**config.mk**
```make
export PLATFORM = ihp-sg13g2
export DESIGN_NAME = level_debounce_sync
export DESIGN_NICKNAME = d
export VERILOG_FILES = /design/src/rtl/cdc_pkg.sv /design/src/rtl/sync_chain.sv /design/src/rtl/level_debounce_sync.sv
export SDC_FILE = /design/constraint.sdc
export NUM_CORES = 1
export LEC_CHECK = 0
export ABC_CLOCK_PERIOD_IN_PS = 1700
export BUFFER_PORTS_ARGS = -buffer_cell sg13g2_buf_4
export CORE_AREA = 22 22 85 88
export DETAILED_ROUTE_END_ITERATION = 10
export DIE_AREA = 0 0 107 110
export GPL_TIMING_DRIVEN = 0
export PLACE_DENSITY = 0.45
export SLEW_MARGIN = 20
export SYNTH_ARGS = -nofsm -noshare
export SYNTH_HDL_FRONTEND = slang
export SYNTH_HIERARCHICAL = 1
export SYNTH_SLANG_ARGS = --single-unit
```
**constraint.sdc**
```tcl
create_clock -name clk -period 1.7 [get_ports clk]
set_input_delay 0.255 -clock clk [delete_from_list [all_inputs] [get_ports clk]]
set_output_delay 0.255 -clock clk [all_outputs]
set_load 0.1 [all_outputs]
```
**src/rtl/cdc_pkg.sv**
```systemverilog
// Shared CDC definitions: debounce FSM encoding, default depths and a saturating counter helper.
package cdc_pkg;

   typedef enum logic [1:0] {
      STABLE_LOW  = 2'b00,
      PEND_HIGH   = 2'b01,
      STABLE_HIGH = 2'b11,
      PEND_LOW    = 2'b10
   } dbnc_state_e;

   localparam int unsigned DEF_SYNC_STAGES     = 2;
   localparam int unsigned DEF_DEBOUNCE_CYCLES = 4;
   localparam int unsigned GLITCH_CNT_W        = 8;

   // Increment that sticks at all-ones instead of wrapping.
   function automatic logic [GLITCH_CNT_W-1:0] sat_inc(input logic [GLITCH_CNT_W-1:0] v);
      return (&v) ? v : v + GLITCH_CNT_W'(1);
   endfunction

endpackage

```
**src/rtl/sync_chain.sv**
```systemverilog
// Parameterised N-flop level synchroniser with asynchronous active-low reset.
module sync_chain
   import cdc_pkg::*;
#(
   parameter int unsigned STAGES = DEF_SYNC_STAGES
) (
   input  logic clk,
   input  logic rst,
   input  logic d_i,
   output logic q_o
);

   logic [STAGES-1:0] sync_q;

   // Pure shift chain: nothing may sit between the metastability-settling stages.
   always_ff @(posedge clk or negedge rst) begin
      if (!rst) begin
         sync_q <= '0;
      end else begin
         sync_q <= {sync_q[STAGES-2:0], d_i};
      end
   end

   assign q_o = sync_q[STAGES-1];

endmodule

```
**src/rtl/level_debounce_sync.sv**
```systemverilog
// Synchronises and debounces a raw asynchronous level, with registered rise/fall strobes.
// Optional rejected-glitch counter enabled by LEVEL_DEBOUNCE_GLITCH_CNT_EN.
module level_debounce_sync
   import cdc_pkg::*;
#(
   parameter int unsigned SYNC_STAGES     = DEF_SYNC_STAGES,
   parameter int unsigned DEBOUNCE_CYCLES = DEF_DEBOUNCE_CYCLES
) (
   input  logic clk,
   input  logic rst,
   input  logic d_async,
   output logic level_out,
   output logic rise,
   output logic fall
`ifdef LEVEL_DEBOUNCE_GLITCH_CNT_EN
   ,
   output logic [GLITCH_CNT_W-1:0] glitch_cnt
`endif
);

   localparam int unsigned    CNT_W    = $clog2(DEBOUNCE_CYCLES) + 1;
   localparam logic [CNT_W-1:0] CNT_LAST = CNT_W'(DEBOUNCE_CYCLES - 1);

   logic              d_sync;
   dbnc_state_e       state_q, state_d;
   logic [CNT_W-1:0]  cnt_q, cnt_d;
   logic              level_q, level_d;
   logic              rise_q, rise_d;
   logic              fall_q, fall_d;

   sync_chain #(
      .STAGES (SYNC_STAGES)
   ) u_sync_chain (
      .clk (clk),
      .rst (rst),
      .d_i (d_async),
      .q_o (d_sync)
   );

   always_ff @(posedge clk or negedge rst) begin
      if (!rst) begin
         state_q <= STABLE_LOW;
         cnt_q   <= '0;
         level_q <= 1'b0;
         rise_q  <= 1'b0;
         fall_q  <= 1'b0;
      end else begin
         state_q <= state_d;
         cnt_q   <= cnt_d;
         level_q <= level_d;
         rise_q  <= rise_d;
         fall_q  <= fall_d;
      end
   end

   // Level follows d_sync only after DEBOUNCE_CYCLES consecutive differing samples.
   always_comb begin
      state_d = state_q;
      cnt_d   = cnt_q;
      level_d = level_q;
      rise_d  = 1'b0;
      fall_d  = 1'b0;
      unique case (state_q)
         STABLE_LOW: begin
            if (d_sync) begin
               if (DEBOUNCE_CYCLES == 1) begin
                  state_d = STABLE_HIGH;
                  level_d = 1'b1;
                  rise_d  = 1'b1;
               end else begin
                  state_d = PEND_HIGH;
                  cnt_d   = CNT_W'(1);
               end
            end
         end
         PEND_HIGH: begin
            if (!d_sync) begin
               state_d = STABLE_LOW;
               cnt_d   = '0;
            end else if (cnt_q == CNT_LAST) begin
               state_d = STABLE_HIGH;
               level_d = 1'b1;
               rise_d  = 1'b1;
               cnt_d   = '0;
            end else begin
               cnt_d = cnt_q + CNT_W'(1);
            end
         end
         STABLE_HIGH: begin
            if (!d_sync) begin
               if (DEBOUNCE_CYCLES == 1) begin
                  state_d = STABLE_LOW;
                  level_d = 1'b0;
                  fall_d  = 1'b1;
               end else begin
                  state_d = PEND_LOW;
                  cnt_d   = CNT_W'(1);
               end
            end
         end
         PEND_LOW: begin
            if (d_sync) begin
               state_d = STABLE_HIGH;
               cnt_d   = '0;
            end else if (cnt_q == CNT_LAST) begin
               state_d = STABLE_LOW;
               level_d = 1'b0;
               fall_d  = 1'b1;
               cnt_d   = '0;
            end else begin
               cnt_d = cnt_q + CNT_W'(1);
            end
         end
         default: begin
            state_d = STABLE_LOW;
            cnt_d   = '0;
         end
      endcase
   end

   assign level_out = level_q;
   assign rise      = rise_q;
   assign fall      = fall_q;

`ifdef LEVEL_DEBOUNCE_GLITCH_CNT_EN
   logic [GLITCH_CNT_W-1:0] glitch_q, glitch_d;

   // Count aborted pending transitions, saturating at all-ones.
   always_comb begin
      glitch_d = glitch_q;
      if (((state_q == PEND_HIGH) && !d_sync) || ((state_q == PEND_LOW) && d_sync)) begin
         glitch_d = sat_inc(glitch_q);
      end
   end

   always_ff @(posedge clk or negedge rst) begin
      if (!rst) begin
         glitch_q <= '0;
      end else begin
         glitch_q <= glitch_d;
      end
   end

   assign glitch_cnt = glitch_q;
`else
   // Without the counter, aborted transitions leave no trace.
`endif

endmodule

```
==> results of run 1 <==
critical path: stages, from the launching register on:
cell and delay, ns:
dfrbpq_1 0.22, buf_16 0.09, buf_1 0.15, xnor2_1 0.14, a221oi_1 0.16, a21oi_1 0.09
sequential cells by signal (all words and copies together) (netlist names):
signal               flops
u_sync_chain/sync_q      2
level_out                1
state_q                  2
cnt_q                    3
rise                     1
fall                     1
synthesized netlist by cell type:
library cell	number
nor3_1	2
and2_1	3
o21ai_1	3
xnor2_1	2
nand3_1	1
and3_1	1
buf_8	1
nand2_1	3
buf_1	1
nor2b_1	2
buf_4	1
buf_16	1
dfrbpq_1	10
nand3b_1	3
a221oi_1	2
nor2b_2	1
a21oi_1	2
nand2b_1	1
inv_1	1
or2_1	1
nor2_2	1
cell usage in the layout (no fill, tap or decap), types with 3 or more instances in the layout:
cell type	count
nand2_1	3
buf_1	5
buf_4	6
o21ai_1	3
dfrbpq_1	10
and2_1	3
buf_2	3
nand3b_1	3
cells by family after synthesis:
| group | after synthesis |
|---|---|
| AND/OR/NAND/NOR | 19 |
| buffers and inverters | 5 |
| flip-flops | 10 |
| AO/OA/AOI/OAI | 7 |
| XOR/XNOR | 2 |
routing by layer:
| metal | GRT usage | share of wire | vias up | wire length, um |
|---|---|---|---|---|
| Metal3 | 0.0274 | 0.45 | 0 | 504 |
| Metal1 | - | - | 178 | - |
| Metal2 | 0.0368 | 0.55 | 117 | 619 |
| Metal5 | 0 | 0 | - | 0 |
| Metal4 | 0 | 0 | 0 | 0 |
through the flow:
step	setup WS (ns)	area [um^2]	cells	util
floorplan	0.972	876	43	-
global placement	0.920	949	48	0.235
detailed placement	0.757	978	52	0.242
CTS	0.726	1010	55	0.249
global route	0.638	1010	55	0.249
finish	0.738	1010	55	0.249
worst paths after layout:
path	startpoint	to	slack, ns
setup reg to reg	state_q[0]	cnt_q[1]	0.74
hold reg to reg	u_sync_chain/sync_q[0]	u_sync_chain/sync_q[1]	0.20
setup / recovery	state_q[0]	cnt_q[1]	0.74
max in group asynchronous	rst	cnt_q[2]	1.15
min in group asynchronous	rst	state_q[1]	0.28
hold / removal	d_async	u_sync_chain/sync_q[0]	0.18
power breakdown:
part           internal, uW  switching [uW]  total (uW)
sequential              363            19.7         383
clock                  35.0            43.4        78.6
combinational          70.3            85.1         155
final cells by class:
type / instances / share of cell area
Buffer: 4 / 0.0903
Clock buffer: 3 / 0.0271
Inverter: 1 / 0.00542
Multi-Input combinational cell: 28 / 0.289
Sequential cell: 10 / 0.487
Timing Repair Buffer: 9 / 0.101
==> qor.txt, run 1 <==
Run status: complete, no violations
Startpoint types: flip-flop
Post-synthesis cell area: 876 um^2
Clk Latency, worst-skew pair: 0.15 ns
DRT Wirelength: 1.12 mm
Max H-tree Level: 1
Post_cts resized: 0
Final ANT Viol Nets: 0
Leakage power: 0.194 uW
Starting Density: 0.217
Pwr per Cell Area: 614 mW/mm^2
Crit path kind: reg -> reg
DR vias/cell: 5.36
CTS tree: built
Share of layout cells above drive strength 1: 0.236
GRT overflow: 0
IO buf count: 5
Cells after Synth: 43
Ports: 6
Max Fclk: 1.04 GHz
Yosys top cell by area: dfrbpq_1
Main combinational cell family by area after synthesis: simple AND/OR/NAND/NOR gates
Sequential fraction of the synthesis area: 0.559
Layout Skew: 0.00130 ns
Gr usage total: 0.0158
Final Setup Violations: 0
Vias in the first global route: 332
Drt first pass iters: 2
Postcts setup bufs: 0
Worst slew pin tran: 0.217 ns
Slew Limit Headroom: 0.913
Maxcap violations: 0
Sum of negative setup slack: 0 ns
Ant diodes: 0
Row count: 17
RSZ-0062 raised after global routing: false
Compound-Gate Fraction of Synth Area: 0.0849
Top cells by area, synth: dfrbpq_1, buf_16, nand3b_1
Clk sinks: 10
Core Area: 0.00404 mm^2
Fillers: 287
Post-synth cell types: 21
Drt drc: 0
Final nets: 60
Number of tapcells: 0
Power Total: 617 uW
Initial DRC Count: 38
Die Ht: 110 um
Clock root buffer: buf_2
GP Congestion: 0.464
CP required: 1.74 ns
Synth Register Bits: 10
CP max FO: 8
Pins over their fanout limit: 0
YS warnings: 4
Synth Net Count: 46
FF/Latch Area: 490 um^2
FF-to-FF path depth: 5
Mux share of post-synthesis cell area: 0
First-pass GRT wire length: 1.94 mm
DP HPWL: 914 um
Detailed-route via count: 295
Routed len/inst: 20.4 um
Clock buffer depth: 2
Area grow syn2layout: 14.7%
Max-slew violation count: 0
Die Area: 0.0118 mm^2
VDD IR max: 2810 uV
Worst EP arrival: 1.00 ns
HP Class: in -> reg
Hold Crit Depth: 1
Final worst path period share: 0.566
Post-synth top area share: 0.559
Die width: 107 um
Initial antenna violation count: 0
Xor/xnor share of the synthesized area: 0.0331
CP endpoint kind: flip-flop
Area of the multi-input gates: 290 um^2
CTS buffer count: 3
Simple-gate share of the synthesized area: 0.213
Clock-pin slew on the worst setup and hold paths: 0.05 ns
Hold_buf cts: 0
Min Hold Slack: 0.184 ns
Largest net degree at the start of global routing: 9
Final hold vios: 0
Post-route minimum period: 0.962 ns
Avg Cell Area, Syn: 20.4 um^2
Power figures use the tool's default switching activity.
==> run 2, diff against run 1 <==
--- a/config.mk
+++ b/config.mk
@@ -5,7 +5,7 @@
 export SDC_FILE = /design/constraint.sdc
 export NUM_CORES = 1
 export LEC_CHECK = 0
-export ABC_CLOCK_PERIOD_IN_PS = 1700
+export ABC_CLOCK_PERIOD_IN_PS = 1000
 export BUFFER_PORTS_ARGS = -buffer_cell sg13g2_buf_4
 export CORE_AREA = 22 22 85 88
 export DETAILED_ROUTE_END_ITERATION = 10
==> constraint.sdc (replaced) <==
create_clock -name clk -period 1 [get_ports clk]
set_input_delay 0.15 -clock clk [delete_from_list [all_inputs] [get_ports clk]]
set_output_delay 0.15 -clock clk [all_outputs]
set_load 0.1 [all_outputs]
==> run 2 against run 1 <==
Core utilization about the same. Clock power increased by 69%. Clock skew hardly changed. Maximum frequency is 6.9% higher. Critical endpoint unchanged. Setup slack lost 0.64 ns. First-iteration DRC count down 7.9%. Largest cell class unchanged. Global-route usage stayed put. Clock-buffer cell count unchanged. Cell count is the same. Critical path depth unchanged. Sequential power is 70% higher. Sequential cell count stayed put.
==> qor.txt, run 2 (same netlist as run 1, synthesis figures left out) <==
Crit Reg-Reg Endpoint: cnt_q[1]
R2r startpoint: state_q[0]
DP HPWL: 914 um (unchanged)
Fillers: 287 (unchanged)
Area grow syn2layout: 14.9%
Die Area: 0.0118 mm^2 (unchanged)
Clk Latency, worst-skew pair: 0.15 ns (about the same)
Leakage power: 0.194 uW (about the same)
Final nets: 60 (unchanged)
Drt first pass iters: 2 (unchanged)
Min Hold Slack: 0.0791 ns (-0.105 ns)
HP Class: in -> reg
Max-slew violation count: 0 (unchanged)
HP Start: d_async
Hold Crit Depth: 1 (unchanged)
Max H-tree Level: 1 (unchanged)
Max Fclk: 1.11 GHz (+6.9%)
Pins over their fanout limit: 0 (unchanged)
DR vias/cell: 5.44 (+1.4%)
Hold_buf cts: 0 (unchanged)
CP max FO: 8 (unchanged)
Layout Skew: 0.00134 ns (+0.0000472 ns)
First-pass GRT wire length: 1.94 mm (unchanged)
Final worst path period share: 0.900 (+0.334)
Clock root buffer: buf_2
Run status: complete, no violations
Routed len/inst: 20.5 um (+0.18%)
Die width: 107 um (unchanged)
Post-route minimum period: 0.900 ns (-0.0619 ns)
Final ANT Viol Nets: 0 (unchanged)
Most frequent cells in the layout: dfrbpq_1, buf_4, buf_1, buf_2
Commonest non-fill, non-tap cell in the layout: dfrbpq_1
RSZ-0062 raised after global routing: false
Largest net degree at the start of global routing: 9 (unchanged)
Gr usage total: 0.0158 (unchanged)
CP required: 1.04 ns (-0.70 ns)
Routed Metal4 length: 0 um (unchanged)
Biggest register: cnt_q
CTS tree: built
Final Setup Violations: 0 (unchanged)
Worst Hold Path EP: u_sync_chain/sync_q[0]
Number of tapcells: 0 (unchanged)
VDD IR max: 4780 uV (+70%)
Worst EP arrival: 0.94 ns (-0.06 ns)
Slew Limit Headroom: 0.912 (-0.00125)
Largest regs: cnt_q: 3 flops, state_q: 2 flops, u_sync_chain/sync_q: 2 flops
Setup slack, reg-to-reg: 0.10 ns (-0.64 ns)
DRT Wirelength: 1.13 mm (+0.18%)
Pwr per Cell Area: 1040 mW/mm^2 (+70%)
IO buf count: 5 (unchanged)
Detailed-route via count: 299 (+1.4%)
Ant diodes: 0 (unchanged)
Clock buffer depth: 2 (unchanged)
FF-to-FF path depth: 5 (unchanged)
Crit path kind: reg -> reg
CTS buffer count: 3 (unchanged)
Vias in the first global route: 332 (unchanged)
Startpoint types: flip-flop
Drt drc: 0 (unchanged)
Initial DRC Count: 35 (-7.9%)
Number of flip-flops in the largest register: 3 (unchanged)
Sum of negative setup slack: 0 ns (unchanged)
Initial antenna violation count: 0 (unchanged)
CP endpoint kind: flip-flop
Post-route Metal2 wirelength: 620 um (+0.16%)
Power Total: 1050 uW (+70%)
GRT overflow: 0 (unchanged)
Die Ht: 110 um (unchanged)
Finished Cell Area: 0.00101 mm^2 (+0.18%)
Starting Density: 0.217 (unchanged)
Postcts setup bufs: 0 (unchanged)
Share of layout cells above drive strength 1: 0.255 (+0.0182)
Top Metal Used: Metal3
Post-DP Area: 978 um^2 (unchanged)
GP Congestion: 0.464 (unchanged)
Clk sinks: 10 (unchanged)
Finished Core Util: 0.249 (+0.000449)
Beginning of the critical path: state_q[0]
Clock-pin slew on the worst setup and hold paths: 0.05 ns (about the same)
Maxcap violations: 0 (unchanged)
Row count: 17 (unchanged)
Worst slew pin tran: 0.220 ns (+0.00313 ns)
Core Area: 0.00404 mm^2 (unchanged)
Ports: 6 (unchanged)
Final hold vios: 0 (unchanged)
Routed wl Metal3: 505 um (+0.20%)
==> run 2: timing repair <==
item                                   CTS  global route
setup endpoints to repair                0             1
gates resized for setup                  0             1
endpoints found under the hold margin    0             0
==> run 2: worst max-delay path by stage <==
stage	slack [ns]	to	depth (start not counted)
after floorplan	0.27	level_out	2
after global placement	0.22	cnt_q[1]	4
after detailed placement	0.06	cnt_q[1]	5
after CTS	0.03	cnt_q[1]	5
after global routing	0.01	cnt_q[1]	5
final	0.10	cnt_q[1]	5
==> run 2: worst max-delay path: stages (launching register included) <==
cell and delay, ns:
dfrbpq_1 0.21, buf_16 0.09, buf_2 0.11, xnor2_1 0.13
a221oi_1 0.15, a21oi_1 0.09
==> run 2: layout make-up <==
class,instances,area (um^2),share of cell area
sequential,10,490,0.486
buffer,4,90.7,0.0901
timing repair buffer,9,103,0.103
inverter,1,5.44,0.00541
multi-input combinational,28,290,0.288
clock buffer,3,27.2,0.0270
==> run 2: layer usage <==
layer	up-vias	global-route usage
Metal5	-	0
Metal2	121	0.0368
Metal4	0	0
Metal1	178	-
Metal3	0	0.0274
==> run 2: stage by stage <==
step | setup slack [ns] | instances
final | 0.100 | 55
after global routing | 0.0148 | 55
after CTS | 0.0256 | 55
after detailed placement | 0.0572 | 52
after global placement | 0.220 | 48
after floorplan | 0.272 | 43
==> run 2: power breakdown <==
group / switching [uW] / internal (uW)
clock: 73.8 / 59.5
sequential: 33.5 / 618
combinational: 145 / 120
==> run 3, diff against run 2 <==
--- a/config.mk
+++ b/config.mk
@@ -5,13 +5,14 @@
 export SDC_FILE = /design/constraint.sdc
 export NUM_CORES = 1
 export LEC_CHECK = 0
+export ABC_AREA = 1
 export ABC_CLOCK_PERIOD_IN_PS = 1000
 export BUFFER_PORTS_ARGS = -buffer_cell sg13g2_buf_4
 export CORE_AREA = 22 22 85 88
 export DETAILED_ROUTE_END_ITERATION = 10
 export DIE_AREA = 0 0 107 110
 export GPL_TIMING_DRIVEN = 0
-export PLACE_DENSITY = 0.45
+export PLACE_DENSITY = 0.41
 export SLEW_MARGIN = 20
 export SYNTH_ARGS = -nofsm -noshare
 export SYNTH_HDL_FRONTEND = slang
==> run 3 against run 2 <==
Combinational power down 14%. Maximum frequency up 17%. Clock power up 4%. Area after synthesis down 14%. Via count down 13%. Core utilization down 3.7 points. Sequential cell count unchanged. Critical path type unchanged. Highest routed layer unchanged.
==> qor.txt, run 3 <==
Synth Net Count: 44 (-4.3%)
Post-synth top cells: dfrbpq_1, nand2_1, nand3_1
Largest net degree at the start of global routing: 9 (unchanged)
Cells after Synth: 41 (-4.7%)
Gr usage total: 0.0144 (-0.00144)
Post-synth cell types: 12 (-43%)
CP required: 1.04 ns (about the same)
Place WS: 0.241 ns (+0.184 ns)
Commonest non-fill, non-tap cell in the layout: dfrbpq_1
Clock-pin slew on the worst setup and hold paths: 0.06 ns (about the same)
Post-synth top area share: 0.654 (+0.0947)
Die width: 107 um (unchanged)
Initial DRC Count: 33 (-5.7%)
Core Area: 0.00404 mm^2 (unchanged)
Clock buffer depth: 2 (unchanged)
Sequential fraction of the synthesis area: 0.654 (+0.0947)
GRT overflow: 0 (unchanged)
Initial antenna violation count: 0 (unchanged)
Area grow syn2layout: 14.3%
Pwr per Cell Area: 1240 mW/mm^2 (+19%)
Pins over their fanout limit: 0 (unchanged)
Starting Density: 0.185 (-0.0314)
Layout Skew: 0.00581 ns (+0.00447 ns)
Max H-tree Level: 1 (unchanged)
Clk sinks: 10 (unchanged)
Detailed-route via count: 259 (-13%)
Hold_buf cts: 0 (unchanged)
Metal2 GRT Util: 0.0302 (-0.00654)
Routed Metal4 length: 0 um (unchanged)
Drt first pass iters: 2 (unchanged)
Yosys top cell by area: dfrbpq_1
YS warnings: 4 (unchanged)
Most frequent cells in the layout: dfrbpq_1, nand2_1, nand3_1
Synth Register Bits: 10 (unchanged)
Global routing's busiest layer: Metal2
Ports: 6 (unchanged)
Sum of negative setup slack: 0 ns (unchanged)
Run status: complete, no violations
Drt drc: 0 (unchanged)
P_int: 783 uW (-1.8%)
Seq pwr share: 0.655 (+0.034)
Max Fclk: 1.30 GHz (+17%)
Post-route minimum period: 0.771 ns (-0.129 ns)
Number of tapcells: 0 (unchanged)
Clock root buffer: buf_2
Avg Cell Area, Syn: 18.3 um^2 (-10%)
Top cells by area, synth: dfrbpq_1, nand2_1, nand3_1
Final Setup Violations: 0 (unchanged)
Routed wl Metal3: 498 um (-1.4%)
Ant diodes: 0 (unchanged)
Die Area: 0.0118 mm^2 (unchanged)
Post-synthesis cell area: 749 um^2 (-14%)
DRT Wirelength: 999 um (-11%)
Leakage power: 0.200 uW (+3.1%)
First-pass GRT wire length: 1.71 mm (-12%)
Finished Core Util: 0.212 (-0.0373)
CTS buffer count: 3 (unchanged)
CTS tree: built
Count leader, synth: dfrbpq_1
FF/Latch Area: 490 um^2 (unchanged)
HP Class: in -> reg
CP max FO: 6 (-2)
Area of the multi-input gates: 230 um^2 (-21%)
Fillers: 297 (+3.5%)
Biggest register: cnt_q
Worst slew pin tran: 0.227 ns (+0.00681 ns)
Routed len/inst: 20.0 um (-2.4%)
Largest regs: cnt_q: 3 flops, state_q: 2 flops, u_sync_chain/sync_q: 2 flops
Post-route Metal2 wirelength: 500 um (-19%)
Clk Latency, worst-skew pair: 0.16 ns (about the same)
DR vias/cell: 5.18 (-4.7%)
RSZ-0062 raised after global routing: false
Final nets: 55 (-8.3%)
GP Congestion: 0.464 (about the same)
Worst EP arrival: 0.81 ns (-0.13 ns)
Post-DP Area: 829 um^2 (-15%)
Final hold vios: 0 (unchanged)
Clk pwr share: 0.130 (+0.003)
Postcts setup bufs: 0 (unchanged)
Power Total: 1060 uW (+1.0%)
VDD IR max: 3010 uV (-37%)
Die Ht: 110 um (unchanged)
Crit path kind: reg -> reg
Share of layout cells above drive strength 1: 0.180 (-0.0745)
Number of flip-flops in the largest register: 3 (unchanged)
Vias in the first global route: 283 (-15%)
Finished Cell Area: 856 um^2 (-15%)
Switching pwr: 277 uW (+9.9%)
Top FF cell, synth: dfrbpq_1
Combinational power share: 0.215 (-0.037)
Sw Ratio: 0.261 (+0.0212)
Startpoint types: flip-flop
Metal4 Use GR: 0 (unchanged)
Row count: 17 (unchanged)
Final ANT Viol Nets: 0 (unchanged)
Slew Limit Headroom: 0.909 (-0.00272)
IO buf count: 5 (unchanged)
DP HPWL: 787 um (-14%)
Post_cts resized: 0 (unchanged)
Setup WS post-layout: 0.229 ns (+0.129 ns)
CP endpoint kind: flip-flop
Max-slew violation count: 0 (unchanged)
GR Metal3 Demand/Resource: 0.0274 (unchanged)
Maxcap violations: 0 (unchanged)
Final worst path period share: 0.771 (-0.129)
-- run 3: critical path, cell delays in order (launching register included) --
cell      delay (ns)
dfrbpq_1        0.23
inv_1           0.06
nand3_1         0.13
nand2_1         0.10
nand2_1         0.07
a21oi_1         0.07
-- run 3: stage by stage --
step	instances	hold slack (ns)
2_1_floorplan	41	0.182
3_3_place_gp	46	0.187
3_5_place_dp	47	0.184
4_1_cts	50	0.0647
5_1_grt	50	0.0541
6_report	50	0.0714
-- run 3: routing by layer --
layer | share of wire | vias up
Metal5 | 0 | -
Metal2 | 0.50 | 100
Metal1 | - | 159
Metal4 | 0 | 0
Metal3 | 0.50 | 0
-- run 3: path summary, 6_finish.rpt --
kind                       cells past startpoint  slack [ns]                     end                   start
setup / recovery                               5        0.23                cnt_q[0]  u_sync_chain/sync_q[1]
hold / removal                                 1        0.07  u_sync_chain/sync_q[0]                 d_async
setup reg to reg                               5        0.23                cnt_q[0]  u_sync_chain/sync_q[1]
hold reg to reg                                0        0.20  u_sync_chain/sync_q[1]  u_sync_chain/sync_q[0]
max in group asynchronous                      2        0.54                cnt_q[2]                     rst
min in group asynchronous                      1        0.17               level_out                     rst
-- run 3: cells by family after synthesis --
kind of cell / synth area share
xor+xnor: 0.0194
simple gates: 0.215
compound gates: 0.0726
flops: 0.654
buf+inv: 0.0387
-- run 3: power groups by stage --
stage | Sequential, uW | Combinational [uW] | Clock, uW
6_report | 694 | 228 | 138
5_1_grt | 704 | 257 | 158
4_1_cts | 696 | 233 | 144
3_5_place_dp | 705 | 233 | 0
3_3_place_gp | 704 | 231 | 0
2_1_floorplan | 771 | 98.6 | 0
-- run 3: layout make-up --
| type | count | area share |
|---|---|---|
| plain buffers | 1 | 0.00847 |
| clock buffers | 3 | 0.0318 |
| inverters | 4 | 0.0254 |
| multi-input cells | 26 | 0.269 |
| flip-flops and latches | 10 | 0.572 |
| repair buffers | 6 | 0.0932 |
